## config.mk

```make
export PLATFORM = asap7
export DESIGN_NAME = fft_stage_scheduler
export DESIGN_NICKNAME = d
export VERILOG_FILES = /design/src/rtl/fft_pkg.sv /design/src/rtl/fft_pair_addr_gen.sv /design/src/rtl/fft_stage_scheduler.sv
export SDC_FILE = /design/constraint.sdc
export NUM_CORES = 1
export LEC_CHECK = 0
export BUFFER_PORTS_ARGS = -buffer_cell BUFx4_ASAP7_75t_R
export CAP_MARGIN = 40
export CORE_AREA = 3 3 11.5 15.9
export CORNER = BC
export CTS_CLUSTER_SIZE = 12
export DETAILED_ROUTE_END_ITERATION = 10
export DIE_AREA = 0 0 14.5 18.9
export PLACE_DENSITY_LB_ADDON = 0.2
export SLEW_MARGIN = 0
export SYNTH_ARGS = -nofsm -noshare
export SYNTH_HDL_FRONTEND = slang
export SYNTH_SLANG_ARGS = --single-unit
```

## constraint.sdc

```tcl
# times in ps, capacitances in fF
create_clock -name clk -period 420 [get_ports clk]
set_clock_uncertainty 10 [all_clocks]
set_input_delay 42 -clock clk [delete_from_list [all_inputs] [get_ports clk]]
set_output_delay 42 -clock clk [all_outputs]
set_load 2 [all_outputs]
```

## src/rtl/fft_pkg.sv

```systemverilog
`default_nettype none
// ============================================================================
// fft_pkg : state encoding and sizing helpers for the FFT stage scheduler
// Rev 1.0 : initial release
// ============================================================================
package fft_pkg;

    function automatic int clog2(input int value);
        int width;
        int rem;
        width = 0;
        rem   = value - 1;
        while (rem > 0) begin
            width = width + 1;
            rem   = rem >> 1;
        end
        return width;
    endfunction

    localparam int STATE_W       = 3;
    localparam int MAX_OUT_LIMIT = 15;
    localparam int OUT_CNT_W     = clog2(MAX_OUT_LIMIT + 1);

    typedef enum logic [STATE_W-1:0] {
        ST_IDLE  = 3'd0,
        ST_ISSUE = 3'd1,
        ST_DRAIN = 3'd2,
        ST_NEXT  = 3'd3,
        ST_DONE  = 3'd4
    } sched_state_t;

endpackage
`default_nettype wire

```

## src/rtl/fft_pair_addr_gen.sv

```systemverilog
`default_nettype none
// ============================================================================
// fft_pair_addr_gen : maps (stage, pair index) to butterfly leg and twiddle addresses
// Rev 1.0 : initial release
// ============================================================================
module fft_pair_addr_gen #(
    parameter int LOG2N = 8
) (
    input  logic [LOG2N-1:0] stage,
    input  logic [LOG2N-2:0] pair,
    output logic [LOG2N-1:0] addr_a,
    output logic [LOG2N-1:0] addr_b,
    output logic [LOG2N-2:0] tw_addr
);
    logic [LOG2N-1:0] one;
    logic [LOG2N-1:0] top_stage;
    logic [LOG2N-1:0] pair_ext;
    logic [LOG2N-1:0] half;
    logic [LOG2N-1:0] pos;
    logic [LOG2N-1:0] grp;

    assign one       = {{(LOG2N-1){1'b0}}, 1'b1};
    assign top_stage = LOG2N'(LOG2N - 1);
    assign pair_ext  = {1'b0, pair};

    assign half   = one << stage;
    assign pos    = pair_ext & (half - one);
    assign grp    = pair_ext >> stage;
    // Group base skips the lower half of each butterfly span.
    assign addr_a = (grp << (stage + one)) | pos;
    assign addr_b = addr_a | half;
    // pos < N/2 always, so it fits the narrower twiddle width before shifting.
    assign tw_addr = pos[LOG2N-2:0] << (top_stage - stage);

endmodule
`default_nettype wire

```

## src/rtl/fft_stage_scheduler.sv

```systemverilog
`default_nettype none
// ============================================================================
// fft_stage_scheduler : issues radix-2 DIT butterfly requests stage by stage
// Optional statistics counters enabled by defining FFT_SCHED_STATS_EN.
// Rev 1.0 : initial release
// ============================================================================
module fft_stage_scheduler #(
    parameter int N       = 256,
    parameter int LOG2N   = 8,
    parameter int MAX_OUT = 4
) (
    input  logic             clk,
    input  logic             reset,
    input  logic             start,
    output logic             busy,
    output logic             done,
    output logic [LOG2N-1:0] stage,
    output logic             rd_bank,
    output logic             bf_req_valid,
    input  logic             bf_req_ready,
    output logic [LOG2N-1:0] bf_addr_a,
    output logic [LOG2N-1:0] bf_addr_b,
    output logic [LOG2N-2:0] bf_tw_addr,
    input  logic             bf_rsp_valid,
    output logic             err_unexp_rsp,
    output logic [31:0]      cycle_count,
    output logic [31:0]      stall_count
);
    import fft_pkg::*;

    localparam int PAIR_W = LOG2N - 1;

    sched_state_t           state_q, state_d;
    logic [LOG2N-1:0]       stage_q, stage_d;
    logic [PAIR_W-1:0]      pair_q, pair_d;
    logic                   rd_bank_q, rd_bank_d;
    logic [OUT_CNT_W-1:0]   outstanding_q, outstanding_d;
    logic                   err_q, err_d;
    logic [LOG2N-1:0]       addr_a_q, addr_b_q, addr_a_d, addr_b_d;
    logic [PAIR_W-1:0]      tw_q, tw_d;

    logic req_valid;
    logic req_fire;
    logic last_pair;
    logic last_stage;
    logic start_accept;

    assign req_valid    = (state_q == ST_ISSUE) && (outstanding_q < OUT_CNT_W'(MAX_OUT));
    assign req_fire     = req_valid && bf_req_ready;
    assign last_pair    = (pair_q == PAIR_W'(N/2 - 1));
    assign last_stage   = (stage_q == LOG2N'(LOG2N - 1));
    assign start_accept = (state_q == ST_IDLE) && start;

    always_comb begin
        state_d   = state_q;
        stage_d   = stage_q;
        pair_d    = pair_q;
        rd_bank_d = rd_bank_q;
        case (state_q)
            ST_IDLE: begin
                if (start_accept) begin
                    state_d   = ST_ISSUE;
                    stage_d   = '0;
                    pair_d    = '0;
                    rd_bank_d = 1'b0;
                end
            end
            ST_ISSUE: begin
                if (req_fire) begin
                    pair_d = pair_q + 1'b1;
                    if (last_pair) begin
                        state_d = ST_DRAIN;
                    end
                end
            end
            ST_DRAIN: begin
                if (outstanding_q == '0) begin
                    state_d = ST_NEXT;
                end
            end
            ST_NEXT: begin
                if (last_stage) begin
                    state_d = ST_DONE;
                end else begin
                    state_d   = ST_ISSUE;
                    stage_d   = stage_q + 1'b1;
                    rd_bank_d = ~rd_bank_q;
                    pair_d    = '0;
                end
            end
            ST_DONE: begin
                state_d = ST_IDLE;
            end
            default: begin
                state_d = ST_IDLE;
            end
        endcase
    end

    // A simultaneous accept and write-back cancel out.
    always_comb begin
        outstanding_d = outstanding_q;
        err_d         = err_q;
        if (bf_rsp_valid && (outstanding_q == '0)) begin
            err_d = 1'b1;
        end
        case ({req_fire, bf_rsp_valid})
            2'b10:   outstanding_d = outstanding_q + 1'b1;
            2'b01:   if (outstanding_q != '0) outstanding_d = outstanding_q - 1'b1;
            default: outstanding_d = outstanding_q;
        endcase
    end

    // Addresses are computed from the next pair so they register in step with it.
    fft_pair_addr_gen #(
        .LOG2N (LOG2N)
    ) u_addr_gen (
        .stage   (stage_d),
        .pair    (pair_d),
        .addr_a  (addr_a_d),
        .addr_b  (addr_b_d),
        .tw_addr (tw_d)
    );

    always_ff @(posedge clk or negedge reset) begin
        if (!reset) begin
            state_q       <= ST_IDLE;
            stage_q       <= '0;
            pair_q        <= '0;
            rd_bank_q     <= 1'b0;
            outstanding_q <= '0;
            err_q         <= 1'b0;
            addr_a_q      <= '0;
            addr_b_q      <= '0;
            tw_q          <= '0;
        end else begin
            state_q       <= state_d;
            stage_q       <= stage_d;
            pair_q        <= pair_d;
            rd_bank_q     <= rd_bank_d;
            outstanding_q <= outstanding_d;
            err_q         <= err_d;
            addr_a_q      <= addr_a_d;
            addr_b_q      <= addr_b_d;
            tw_q          <= tw_d;
        end
    end

`ifdef FFT_SCHED_STATS_EN
    logic [31:0] cycle_q;
    logic [31:0] stall_q;

    // Counters run only outside IDLE, so they hold their value after done.
    always_ff @(posedge clk or negedge reset) begin
        if (!reset) begin
            cycle_q <= '0;
            stall_q <= '0;
        end else if (start_accept) begin
            cycle_q <= '0;
            stall_q <= '0;
        end else begin
            if (state_q != ST_IDLE) begin
                cycle_q <= cycle_q + 32'd1;
            end
            if (req_valid && !bf_req_ready) begin
                stall_q <= stall_q + 32'd1;
            end
        end
    end

    assign cycle_count = cycle_q;
    assign stall_count = stall_q;
`else
    assign cycle_count = '0;
    assign stall_count = '0;
`endif

    assign busy          = (state_q != ST_IDLE);
    assign done          = (state_q == ST_DONE);
    assign stage         = stage_q;
    assign rd_bank       = rd_bank_q;
    assign bf_req_valid  = req_valid;
    assign bf_addr_a     = addr_a_q;
    assign bf_addr_b     = addr_b_q;
    assign bf_tw_addr    = tw_q;
    assign err_unexp_rsp = err_q;

endmodule
`default_nettype wire

```

## asap7_excerpts/config.mk

```make
# From asap7/config.mk (excerpt)
# A value set with ?= is a default, which the design's own settings replace.
export DONT_USE_CELLS          = *x1p*_ASAP7* *xp*_ASAP7*
export DONT_USE_CELLS          += SDF* ICG*
export MIN_ROUTING_LAYER       ?= M2
export MIN_CLK_ROUTING_LAYER   ?= M4
export MAX_ROUTING_LAYER       ?= M7
```

## asap7_excerpts/tech.lef

```lef
# From asap7/lef/asap7_tech_1x_201209.lef (excerpt)
LAYER M2
  TYPE ROUTING ;
  DIRECTION HORIZONTAL ;
  WIDTH 0.018 ;
  PITCH 0.045 0.036 ;
END M2
LAYER M3
  TYPE ROUTING ;
  DIRECTION VERTICAL ;
  PITCH 0.036 ;
  WIDTH 0.018 ;
END M3
LAYER M4
  TYPE ROUTING ;
  DIRECTION HORIZONTAL ;
  PITCH 0.048 ;
  WIDTH 0.024 ;
END M4
LAYER M5
  TYPE ROUTING ;
  DIRECTION VERTICAL ;
  PITCH 0.048 ;
  WIDTH 0.024 ;
END M5
LAYER M6
  TYPE ROUTING ;
  DIRECTION HORIZONTAL ;
  PITCH 0.064 ;
  WIDTH 0.032 ;
END M6
LAYER M7
  TYPE ROUTING ;
  DIRECTION VERTICAL ;
  PITCH 0.064 ;
  WIDTH 0.032 ;
  TYPE ROUTING ;
  DIRECTION VERTICAL ;
END M7
# From asap7/lef/asap7sc7p5t_28_R_1x_220121a.lef (excerpt)
SITE asap7sc7p5t
  CLASS CORE ;
  SIZE 0.054 BY 0.270 ;
END asap7sc7p5t
```

## asap7_excerpts/setRC.tcl

```tcl
# From asap7/setRC.tcl (excerpt)
# kohm/um and fF/um, for estimates until the routed wires are extracted.
set_layer_rc -layer M2 -resistance 4.62311E-02 -capacitance 1.84542E-01
set_layer_rc -layer M3 -resistance 3.63251E-02 -capacitance 1.53955E-01
set_layer_rc -layer M4 -resistance 2.03083E-02 -capacitance 1.89434E-01
set_layer_rc -layer M5 -resistance 1.93005E-02 -capacitance 1.71593E-01
set_layer_rc -layer M6 -resistance 1.18619E-02 -capacitance 1.76146E-01
set_layer_rc -layer M7 -resistance 1.25311E-02 -capacitance 1.47030E-01
set_wire_rc -signal -resistance 3.23151E-02 -capacitance 1.73323E-01
set_wire_rc -clock -resistance 5.13971E-02 -capacitance 1.44549E-01
```

## asap7_excerpts/cells.lib

```liberty
/* An excerpt, not the whole library; the values are those that the flow read. Cells: for some kinds
   of gate, the type with the most total area after synthesis of run 1. It also covers part of the
   worst setup path after synthesis of run 1. Delay tables are given for some arcs of that path.
   Units and nominal conditions, the same in each file, are given once. Other cells, attributes and
   tables are omitted. */
/* asap7/lib/NLDM/asap7sc7p5t_INVBUF_RVT_FF_nldm_220122.lib.gz */
library (asap7sc7p5t_INVBUF_RVT_FF_nldm_211120) {
  delay_model : table_lookup;
  capacitive_load_unit (1,ff);
  leakage_power_unit : "1pW";
  time_unit : "1ps";
  voltage_unit : "1V";
  nom_temperature : 0;
  nom_voltage : 0.77;
  operating_conditions (PVT_0P77V_0C) {
    process : 1;
    temperature : 0;
    voltage : 0.77;
  }
  cell (BUFx2_ASAP7_75t_R) {
    area : 0.0729;
    leakage_power () {
      value : 86.9786;
    }
    pin (Y) {
      direction : output;
      function : "A";
    }
    pin (A) {
      direction : input;
      capacitance : 0.577042;
    }
  }
  cell (INVx1_ASAP7_75t_R) {
    area : 0.04374;
    leakage_power () {
      value : 32.6162;
    }
    pin (Y) {
      direction : output;
      function : "!A";
    }
    pin (A) {
      direction : input;
      capacitance : 0.683716;
    }
  }
}
/* asap7/lib/NLDM/asap7sc7p5t_OA_RVT_FF_nldm_211120.lib.gz */
library (asap7sc7p5t_OA_RVT_FF_nldm_211120) {
  lu_table_template (delay_template_7x7_x1) {
    variable_1 : input_net_transition;
    variable_2 : total_output_net_capacitance;
  }
  cell (OA211x2_ASAP7_75t_R) {
    area : 0.11664;
    pin (Y) {
      direction : output;
      function : "(A1 * B * C) + (A2 * B * C)";
      timing () {
        related_pin : "A2";
        timing_sense : positive_unate;
        timing_type : combinational;
        cell_rise (delay_template_7x7_x1) {
          index_1 ("5, 10, 20, 40, 80, 160, 320");
          index_2 ("1.44, 2.88, 5.76, 11.52, 23.04, 46.08, 92.16");
          values ( \
            "18.9111, 21.8162, 26.5838, 34.8816, 50.3888, 80.7696, 141.318", \
            "20.1129, 22.9737, 27.7527, 36.0549, 51.5741, 81.9599, 142.505", \
            "22.9453, 25.7867, 30.5321, 38.8452, 54.363, 84.7548, 145.299", \
            "27.1119, 30.025, 34.8583, 43.2293, 58.7488, 89.155, 149.69", \
            "32.6219, 35.5712, 40.3539, 48.7718, 64.4179, 94.6897, 155.235", \
            "39.4536, 42.5448, 47.4759, 55.8553, 71.3019, 101.83, 162.8", \
            "46.9793, 50.5688, 55.9108, 64.4178, 79.9868, 110.3, 170.976" \
          );
        }
      }
    }
    pin (A1) {
      direction : input;
      capacitance : 0.541166;
    }
    pin (A2) {
      direction : input;
      capacitance : 0.570419;
    }
    pin (B) {
      direction : input;
      capacitance : 0.437017;
    }
    pin (C) {
      direction : input;
      capacitance : 0.447261;
    }
  }
}
/* asap7/lib/NLDM/asap7sc7p5t_SIMPLE_RVT_FF_nldm_211120.lib.gz */
library (asap7sc7p5t_SIMPLE_RVT_FF_nldm_250407) {
  lu_table_template (delay_template_7x7) {
    variable_1 : input_net_transition;
    variable_2 : total_output_net_capacitance;
  }
  cell (AND3x2_ASAP7_75t_R) {
    area : 0.10206;
    pin (Y) {
      direction : output;
      function : "(A * B * C)";
      timing () {
        related_pin : "C";
        timing_sense : positive_unate;
        timing_type : combinational;
        cell_fall (delay_template_7x7) {
          index_1 ("5, 10, 20, 40, 80, 160, 320");
          index_2 ("1.44, 2.88, 5.76, 11.52, 23.04, 46.08, 92.16");
          values ( \
            "13.1338, 15.2737, 18.9831, 25.8619, 39.3369, 66.1437, 119.701", \
            "14.8486, 16.9892, 20.7051, 27.597, 41.0761, 67.8715, 121.439", \
            "18.0464, 20.1897, 23.9197, 30.8126, 44.3059, 71.1028, 124.669", \
            "22.7813, 25.0381, 28.8488, 35.7836, 49.2704, 76.087, 129.62", \
            "29.2382, 31.6785, 35.6239, 42.6139, 56.1189, 82.9389, 136.463", \
            "38.1421, 40.8227, 45.052, 52.2219, 65.726, 92.5323, 146.102", \
            "50.6687, 53.7631, 58.4701, 65.9561, 79.6045, 106.368, 159.931" \
          );
        }
      }
    }
    pin (A) {
      direction : input;
      capacitance : 0.654126;
    }
    pin (B) {
      direction : input;
      capacitance : 0.612335;
    }
    pin (C) {
      direction : input;
      capacitance : 0.645518;
    }
  }
  cell (OR5x1_ASAP7_75t_R) {
    area : 0.11664;
    pin (Y) {
      direction : output;
      function : "(A) + (B) + (C) + (D) + (E)";
      timing () {
        related_pin : "E";
        timing_sense : positive_unate;
        timing_type : combinational;
        cell_fall (delay_template_7x7) {
          index_1 ("5, 10, 20, 40, 80, 160, 320");
          index_2 ("0.72, 1.44, 2.88, 5.76, 11.52, 23.04, 46.08");
          values ( \
            "31.5083, 34.6834, 39.835, 48.3359, 63.0679, 90.3514, 143.77", \
            "32.3439, 35.5111, 40.6736, 49.1681, 63.9006, 91.1815, 144.6", \
            "33.7983, 36.968, 42.1233, 50.6051, 65.3382, 92.6386, 146.06", \
            "36.176, 39.3605, 44.5211, 53.0345, 67.7755, 95.0875, 148.482", \
            "39.1863, 42.4702, 47.7857, 56.4203, 71.3412, 98.781, 152.188", \
            "43.464, 46.8916, 52.3713, 61.2829, 76.4368, 104.05, 157.606", \
            "50.9656, 54.6716, 60.5459, 69.905, 85.5438, 113.487, 167.243" \
          );
        }
      }
    }
    pin (A) {
      direction : input;
      capacitance : 0.56734;
    }
    pin (B) {
      direction : input;
      capacitance : 0.522478;
    }
    pin (C) {
      direction : input;
      capacitance : 0.520474;
    }
    pin (D) {
      direction : input;
      capacitance : 0.52088;
    }
    pin (E) {
      direction : input;
      capacitance : 0.561649;
    }
  }
}
/* asap7/lib/NLDM/asap7sc7p5t_SEQ_RVT_FF_nldm_220123.lib */
library (asap7sc7p5t_SEQ_RVT_FF_nldm_220123) {
  cell (DFFASRHQNx1_ASAP7_75t_R) {
    area : 0.37908;
    leakage_power () {
      value : 190.671;
    }
    pin (QN) {
      direction : output;
      function : "IQN";
    }
    pin (CLK) {
      direction : input;
      capacitance : 0.503152;
    }
    pin (D) {
      direction : input;
      capacitance : 0.623429;
    }
    pin (RESETN) {
      direction : input;
      capacitance : 0.802909;
    }
    pin (SETN) {
      direction : input;
      capacitance : 1.16446;
    }
    ff (IQN,IQNN) {
      clear : "!SETN";
      clocked_on : "CLK";
      next_state : "!D";
      preset : "!RESETN";
    }
  }
}
```

Use of the excerpt's cells after synthesis of run 1
- cells by type (cell type ; number ; area (µm²)):
    DFFASRHQNx1 ; 47 ; 17.817
    BUFx2 ; 77 ; 5.613
    INVx1 ; 59 ; 2.581
    OA211x2 ; 14 ; 1.633
    OR5x1 ; 5 ; 0.583
    AND3x2 ; 1 ; 0.102
    types not in the excerpt (39) ; 267 ; 29.000
    all cells ; 470 ; 57.329

Slew, load and delay along the worst setup path after synthesis of run 1
OpenSTA, ideal clock, no wires.
- path kind: reg2reg
- clock arrival at the launching flip-flop: 0.0 ps
- arc by arc (cell type ; arc ; edge in and out ; slew at the input (ps) ; output load (fF) ; arc delay (ps) ; output arrival (ps)):
    DFFASRHQNx1 ; CLK->QN ; rise->fall ; 0.0 ; 1.33 ; 38.3 ; 38.3
    BUFx6f ; A->Y ; fall->fall ; 18.3 ; 7.00 ; 18.2 ; 56.5
    OR4x1 ; B->Y ; fall->fall ; 9.6 ; 1.19 ; 26.5 ; 83.0
    OR5x1 ; E->Y ; fall->fall ; 12.7 ; 2.17 ; 38.5 ; 121.5
    AO32x1 ; B1->Y ; fall->fall ; 19.3 ; 2.54 ; 30.2 ; 151.6
    AND3x2 ; C->Y ; fall->fall ; 17.2 ; 1.33 ; 17.0 ; 168.6
    BUFx6f ; A->Y ; fall->fall ; 6.5 ; 7.47 ; 14.6 ; 183.3
    NAND2x1 ; A->Y ; fall->rise ; 9.7 ; 2.26 ; 13.6 ; 196.8
    BUFx2 ; A->Y ; rise->rise ; 19.1 ; 7.08 ; 25.0 ; 221.8
    OA21x2 ; A2->Y ; rise->rise ; 24.0 ; 1.89 ; 20.9 ; 242.7
    AO21x1 ; A2->Y ; rise->rise ; 10.7 ; 1.14 ; 15.2 ; 257.9
    AO32x1 ; A3->Y ; rise->rise ; 10.4 ; 1.15 ; 19.4 ; 277.3
    OA211x2 ; A2->Y ; rise->rise ; 12.4 ; 0.62 ; 19.2 ; 296.5
- arrival: 296.5 ps
- required time: 395.2 ps
- setup slack: 98.7 ps

==> tab_implementation.tex, run 1 <==
\begin{tabular}{lr}
\hline
Metric & Value \\
\hline
\multicolumn{2}{l}{\textbf{Status}} \\
Outcome & completed \\
\multicolumn{2}{l}{\textbf{Power and ir drop}} \\
Leakage power summed over all cells & 0.0327 µW \\
Pwr Density & 21100 nW/µm² \\
Sequential share of power & 0.205 \\
Worst IR Drop VDD & 0.00560 V \\
Share of power burned in the clock network & 0.080 \\
Internal Power & 695 µW \\
Net Sw Frac & 0.479 \\
Switching power & 639 µW \\
Logic pwr share & 0.714 \\
\multicolumn{2}{l}{\textbf{Placement}} \\
Buffers added on ports & 40 \\
Number of cells in the design after placement & 627 \\
GPL Wtd Cong & 0.613 \\
Pre-CTS WS & 59.7 ps \\
Detailed Place HPWL & 1150 µm \\
Area after DPL & 62.2 µm² \\
\multicolumn{2}{l}{\textbf{Hold path}} \\
WHS Path Cells & 2 \\
Kind of path behind the tightest hold check & in -> reg \\
Hold Path Sink & err\_unexp\_rsp \\
Hold wc startpoint & bf\_rsp\_valid \\
\multicolumn{2}{l}{\textbf{Cells and area}} \\
Ratio of cells with drive above 1 in the final layout & 0.279 \\
Top library cells by usage in the layout, fill and taps aside & 64 x TIELOx1, 59 x INVx1, 47 x DFFASRHQNx1, 47 x TIEHIx1, 45 x BUFx4 \\
Most common cell after layout, fill and taps aside & TIELOx1 \\
Filler instances & 614 \\
Final std cell area, no fill & 63.2 µm² \\
Area Growth Syn to Fin & 10.2\% \\
Final Net Count & 549 \\
Count of antenna diodes in the layout & 0 \\
Post-layout instance count excluding filler cells & 636 \\
\multicolumn{2}{l}{\textbf{Global routing}} \\
Largest net degree at the start of global routing & 48 \\
GRT Util Overall & 0.0591 \\
Number of global-route vias before repair & 3852 \\
Wire length of the first global-routing pass & 2100 µm \\
Total overflow reported by the global router & 0 \\
\multicolumn{2}{l}{\textbf{Setup path}} \\
Worst setup SP type & flop \\
Worst EP arrival & 401 ps \\
Reg2Reg Depth & 11 \\
Startpoint of the lowest-slack register-to-register path & state\_q[2] \\
Endpoint of the most critical register-to-register path & bf\_tw\_addr[6] \\
Start-to-end type of the worst setup path & reg -> reg \\
Required time worst endpoint & 451 ps \\
Reg-to-reg slack, setup & 50 ps \\
Crit path max fanout & 17 \\
Endpoint type of the worst setup path & flop \\
\multicolumn{2}{l}{\textbf{Clocking}} \\
Count of instances resized after the clock tree is built & 0 \\
Number of hold-repair buffers added at the cts stage & 0 \\
TritonCTS clock tree & built \\
Clock sink count & 47 \\
Source-to-sink clock delay at the later pin of the worst-skew pair & 45 ps \\
Num CTS Buffers & 5 \\
Number of post-CTS setup repair buffers & 0 \\
Clk root buf & BUFx4 \\
Clock input transition at the sequential cells of the worst setup and hold paths & 21 ps \\
CTS max path bufs & 2 \\
H-tree depth reported by CTS & 2 \\
\multicolumn{2}{l}{\textbf{Floorplan}} \\
I/O Pins & 105 \\
Starting Density & 0.548 \\
Core area & 105 µm² \\
Number of rows in the core area & 46 \\
Horiz. Die Dim & 14.5 µm \\
Die Ht & 18.9 µm \\
Die area & 274 µm² \\
\multicolumn{2}{l}{\textbf{Synth}} \\
Cell area after technology mapping & 57.3 µm² \\
Post-synthesis async set-or-reset flop share & 1.00 \\
Most common flop cell mapped by yosys & DFFASRHQNx1 \\
Avg Inst Size Synth & 0.122 µm² \\
Count of distinct cell types in the synthesized netlist & 45 \\
Number of synthesized register bits & 47 \\
Cells after synthesis & 470 \\
Sequential element share of the synthesized area & 0.311 \\
Count of yosys warnings during synthesis & 1 \\
\multicolumn{2}{l}{\textbf{STA}} \\
Slew at the pin closest to its max-slew limit & 99.3 ps \\
Share of the cycle needed by the critical path after routing & 0.880 \\
Post-route worst setup slack & 50.4 ps \\
Min Clock Period, post-route & 370 ps \\
Final Hold Vio Count & 0 \\
Relative slew slack & 0.690 \\
Count of pins over their slew limit & 0 \\
Number of setup violations in the final report & 0 \\
Achievable frequency & 2710 MHz \\
RSZ-0062 raised after global routing & no \\
Setup Total Neg Slack & 0 ps \\
\multicolumn{2}{l}{\textbf{Routing}} \\
Number of detailed-routing iterations run before antenna repair & 4 \\
Routed via count & 4305 \\
Number of nets with antenna violations after routing & 0 \\
Wire length per cell & 2.18 µm \\
Initial DRC Count & 104 \\
Vias per Instance & 6.77 \\
Wirelength, routed & 1390 µm \\
Detailed-route DRC error count & 0 \\
\multicolumn{2}{l}{\textbf{Run}} \\
Maxcap violations & 0 \\
\hline
\end{tabular}
## worst max-delay path, stage by stage, from the launching register on
cell	delay, ps
DFFASRHQNx1	55
BUFx3	26
AND4x1	45
OR2x2	22
OA22x2	37
INVx1	37
AND2x2	27
OA31x2	20
AND2x2	16
OA211x2	21
OR3x1	20
OA211x2	25
## power by group through the flow
stage                     Sequential (µW)  Clock [µW]  Combinational [µW]
after floorplan                       255           0                 872
after global placement                278           0                 942
after detailed placement              278           0                 946
after CTS                             274         109                 948
after global routing                  278         114                 992
final                                 274         107                 953
## stage by stage
stage / utilization / hold slack (ps) / total power, µW
after global placement: 0.594 / 36.2 / 1220
after CTS: 0.603 / 0.596 / 1330
after detailed placement: 0.594 / 36.1 / 1220
after floorplan: - / 15.1 / 1130
after global routing: 0.604 / 5.44 / 1380
final: 0.604 / 6.89 / 1330
## worst max-delay path by stage
stage               startpoint       endpoint  slack [ps]  depth (start not counted)
floorplan             stage[1]  bf_tw_addr[6]          99                         12
global placement    state_q[2]  bf_tw_addr[6]          62                         11
detailed placement  state_q[2]  bf_tw_addr[6]          60                         11
CTS                 state_q[2]  bf_tw_addr[6]          57                         11
global route        state_q[2]  bf_tw_addr[6]          45                         11
finish              state_q[2]  bf_tw_addr[6]          50                         11
## area by class of cell
cell class	count	area (µm²)	area share
clock buffer	7	0.860	0.0136
clock inverter	1	0.0875	0.00138
inverter	61	2.70	0.0427
multi-input combinational	272	29.7	0.470
sequential	47	17.8	0.282
tap	92	2.68	0.0425
tie	111	4.86	0.0768
timing repair buffer	45	4.51	0.0713
## flip-flops by register name, summed over array words and instances (netlist names)
register       count
pair_q             7
stage              8
bf_addr_a          8
bf_addr_b          8
outstanding_q      4
err_unexp_rsp      1
bf_tw_addr         7
rd_bank            1
state_q            3
## Yosys cell counts, types with 7 or more instances
cell | instances | area, µm²
AND2x2 | 24 | 2.10
AND3x1 | 21 | 1.84
AND4x1 | 16 | 1.63
AO21x1 | 29 | 2.54
AOI21x1 | 10 | 1.17
BUFx2 | 77 | 5.61
BUFx6f | 7 | 1.02
DFFASRHQNx1 | 47 | 17.8
INVx1 | 59 | 2.58
NAND2x1 | 17 | 1.49
NOR2x1 | 10 | 0.875
OA211x2 | 14 | 1.63
OA21x2 | 18 | 1.84
OAI21x1 | 9 | 1.05
OR2x2 | 12 | 1.05
OR3x1 | 21 | 1.84
OR4x1 | 11 | 1.12
XNOR2x2 | 7 | 1.12
## cells by family (layout without fill, tap and decap cells)
| logic type | after synthesis | after routing | synth area share |
|---|---|---|---|
| AO/OA/AOI/OAI | 111 | 111 | 0.239 |
| XOR/XNOR | 7 | 7 | 0.0196 |
| adder cells (fa/ha/maj) | 1 | 1 | 0.00356 |
| buffers and inverters | 149 | 114 | 0.170 |
| flip-flops | 47 | 47 | 0.311 |
| other | 2 | 111 | 0.00153 |
| AND/OR/NAND/NOR | 153 | 153 | 0.256 |
## routing by layer
layer,global-route usage,vias to the layer above,wire [µm]
M1,-,1591,-
M2,0.0990,2262,381
M3,0.131,366,726
M4,0.0349,86,199
M5,0.0210,0,79
M6,0,0,0
M7,0,-,0
No activity file was read; power rests on OpenSTA's default activity.
==> inputs of run 2 (changes only) <==
CORE_AREA = 1 1 9.5 13.9   (was 3 3 11.5 15.9)
DIE_AREA = 0 0 10.5 14.9   (was 0 0 14.5 18.9)
==> tab_implementation.tex, run 2 (synthesis results as in run 1) <==
\begin{tabular}{lr}
\hline
Metric & Value \\
\hline
\multicolumn{2}{l}{\textbf{Status}} \\
Outcome & completed \\
\multicolumn{2}{l}{\textbf{Routing}} \\
Initial DRC Count & 93 (-11\%) \\
Number of detailed-routing iterations run before antenna repair & 4 (unchanged) \\
Number of nets with antenna violations after routing & 0 (unchanged) \\
Wire length per cell & 1.86 µm (-15\%) \\
Wirelength, routed & 1190 µm (-15\%) \\
Detailed-route DRC error count & 0 (unchanged) \\
Vias per Instance & 6.56 (-3.1\%) \\
Routed via count & 4178 (-3.0\%) \\
\multicolumn{2}{l}{\textbf{Setup path}} \\
Cell family contributing the most delay on the critical path & simple AND/OR/NAND/NOR gates \\
Required time worst endpoint & 449 ps (-2 ps) \\
Worst EP arrival & 394 ps (-7 ps) \\
Start-to-end type of the worst setup path & reg -> reg \\
Worst path cell trace & AND4x1 -> OR2x2 -> OA22x2 -> INVx1 -> AND2x2 -> OA31x2 -> AND2x2 -> OA211x2 -> OR3x1 -> OA211x2 \\
Critical-path cell with the highest stage delay & DFFASRHQNx1 \\
Worst setup SP type & flop \\
Reg-to-reg slack, setup & 55 ps (+5 ps) \\
Crit path max fanout & 17 (unchanged) \\
Combined buffer and inverter count along the critical path & 1 (-1) \\
Endpoint type of the worst setup path & flop \\
Longest individual stage delay on the worst path & 68 ps (+13 ps) \\
\multicolumn{2}{l}{\textbf{Clocking}} \\
Count of instances resized after the clock tree is built & 0 (unchanged) \\
Source-to-sink clock delay at the later pin of the worst-skew pair & 44 ps (about the same) \\
Num CTS Buffers & 5 (unchanged) \\
Clk root buf & BUFx4 \\
Clock input transition at the sequential cells of the worst setup and hold paths & 20 ps (about the same) \\
CTS max path bufs & 2 (unchanged) \\
Number of post-CTS setup repair buffers & 0 (unchanged) \\
TritonCTS clock tree & built \\
Clock sink count & 47 (unchanged) \\
H-tree depth reported by CTS & 2 (unchanged) \\
\multicolumn{2}{l}{\textbf{STA}} \\
Relative slew slack & 0.567 (-0.123) \\
Slew at the pin closest to its max-slew limit & 138 ps (+39.2 ps) \\
Worst Hold Slack & 0.668 ps (-6.22 ps) \\
Number of setup violations in the final report & 0 (unchanged) \\
Achievable frequency & 2740 MHz (+1.4\%) \\
RSZ-0062 raised after global routing & no \\
Min Clock Period, post-route & 365 ps (-5.12 ps) \\
Setup Total Neg Slack & 0 ps (unchanged) \\
Final Hold Vio Count & 0 (unchanged) \\
Share of the cycle needed by the critical path after routing & 0.868 (-0.0122) \\
Count of pins over their slew limit & 0 (unchanged) \\
\multicolumn{2}{l}{\textbf{Cells and area}} \\
Area Growth Syn to Fin & 9.79\% \\
Count of antenna diodes in the layout & 0 (unchanged) \\
Post-layout instance count excluding filler cells & 637 (+0.16\%) \\
Utilization after layout & 0.589 (-0.0152) \\
Top library cells by usage in the layout, fill and taps aside & 64 x TIELOx1, 59 x INVx1, 47 x DFFASRHQNx1, 47 x TIEHIx1, 45 x BUFx4 \\
Final std cell area, no fill & 62.9 µm² (-0.39\%) \\
Most common cell after layout, fill and taps aside & TIELOx1 \\
Final Net Count & 548 (-0.18\%) \\
Ratio of cells with drive above 1 in the final layout & 0.278 (-0.00133) \\
\multicolumn{2}{l}{\textbf{Global routing}} \\
Wire length of the first global-routing pass & 1880 µm (-11\%) \\
Number of global-route vias before repair & 4029 (+4.6\%) \\
Largest net degree at the start of global routing & 48 (unchanged) \\
GRT Util Overall & 0.0923 (+0.0332) \\
Total overflow reported by the global router & 0 (unchanged) \\
\multicolumn{2}{l}{\textbf{Floorplan}} \\
Die Ht & 14.9 µm (-21\%) \\
Horiz. Die Dim & 10.5 µm (-28\%) \\
Starting Density & 0.536 (-0.0117) \\
Number of rows in the core area & 47 (+2.2\%) \\
Die area & 156 µm² (-43\%) \\
I/O Pins & 105 (unchanged) \\
Core area & 107 µm² (+2.2\%) \\
\multicolumn{2}{l}{\textbf{Placement}} \\
Number of cells in the design after placement & 628 (+0.16\%) \\
Detailed Place HPWL & 946 µm (-18\%) \\
GPL Wtd Cong & 0.631 (+2.9\%) \\
Buffers added on ports & 40 (unchanged) \\
Area after DPL & 62.1 µm² (about the same) \\
\multicolumn{2}{l}{\textbf{Power and ir drop}} \\
Leakage power summed over all cells & 0.0324 µW (-0.92\%) \\
Pwr Density & 20800 nW/µm² (-1.3\%) \\
Worst IR Drop VDD & 0.00621 V (+11\%) \\
\multicolumn{2}{l}{\textbf{Hold path}} \\
Kind of path behind the tightest hold check & in -> async \\
\multicolumn{2}{l}{\textbf{Run}} \\
Maxcap violations & 0 (unchanged) \\
\hline
\end{tabular}
## run 2: cell count changes in the layout (fill, tap and decap cells not counted)
cell	before	now
BUFx3	4	3
INVx4	1	0
BUFx2	1	2
BUFx8	2	0
INVx3	0	2
## run 2: worst paths after layout
path	from	end	cells past startpoint
min in group clk	bf_rsp_valid	err_unexp_rsp	2
worst min-delay path	reset	rd_bank	2
worst max register to register	state_q[0]	bf_tw_addr[6]	10
worst max-delay path	state_q[0]	bf_tw_addr[6]	10
worst min register to register	err_unexp_rsp	err_unexp_rsp	2
max in group asynchronous	reset	stage[5]	2
## run 2: power breakdown
part / internal [µW] / switching [µW] / total, µW / leakage (µW)
clock network: 34.3 / 55.5 / 89.8 / 0.000522
logic: 424 / 525 / 949 / 0.0268
registers: 218 / 55.3 / 274 / 0.00506
total: 677 / 635 / 1310 / 0.0324
## run 2: stage by stage
step | setup slack (ps) | power, µW
6_report | 55.5 | 1310
5_1_grt | 47.6 | 1360
4_1_cts | 58.4 | 1310
3_5_place_dp | 62.3 | 1220
3_3_place_gp | 66.4 | 1210
2_1_floorplan | 98.7 | 1130
## run 2: timing repair
item                                    in CTS  in global routing
hold buffers                                 0                  1
endpoints found under the hold margin        0                  2
endpoints found under the setup margin       0                  0
## run 2: layout make-up
type | instances | area, µm²
Timing Repair Buffer | 44 | 4.42
Fill cell | 660 | 44.0
Inverter | 61 | 2.70
Sequential cell | 47 | 17.8
Clock inverter | 2 | 0.146
Tie cell | 111 | 4.86
Clock buffer | 6 | 0.583
Tap cell | 94 | 2.74
Multi-Input combinational cell | 272 | 29.7
## run 2: metal layers
layer  routed length [µm]  GRT usage  part of all wire  up-vias
M7                      0          0                 0        -
M1                      -          -                 -     1589
M4                     96     0.0298             0.081       82
M6                      0          0                 0        0
M5                     81     0.0440             0.068        0
M2                    352      0.160              0.30     2235
M3                    654      0.211              0.55      272
## run 2: worst register-to-register path, delay by kind of cell (launching register included)
family | cells | stage delay [ps]
buffers and inverters | 1 | 43
and+or+nand+nor | 5 | 137
DFF | 1 | 68
AOI/OAI and AO/OA | 4 | 102
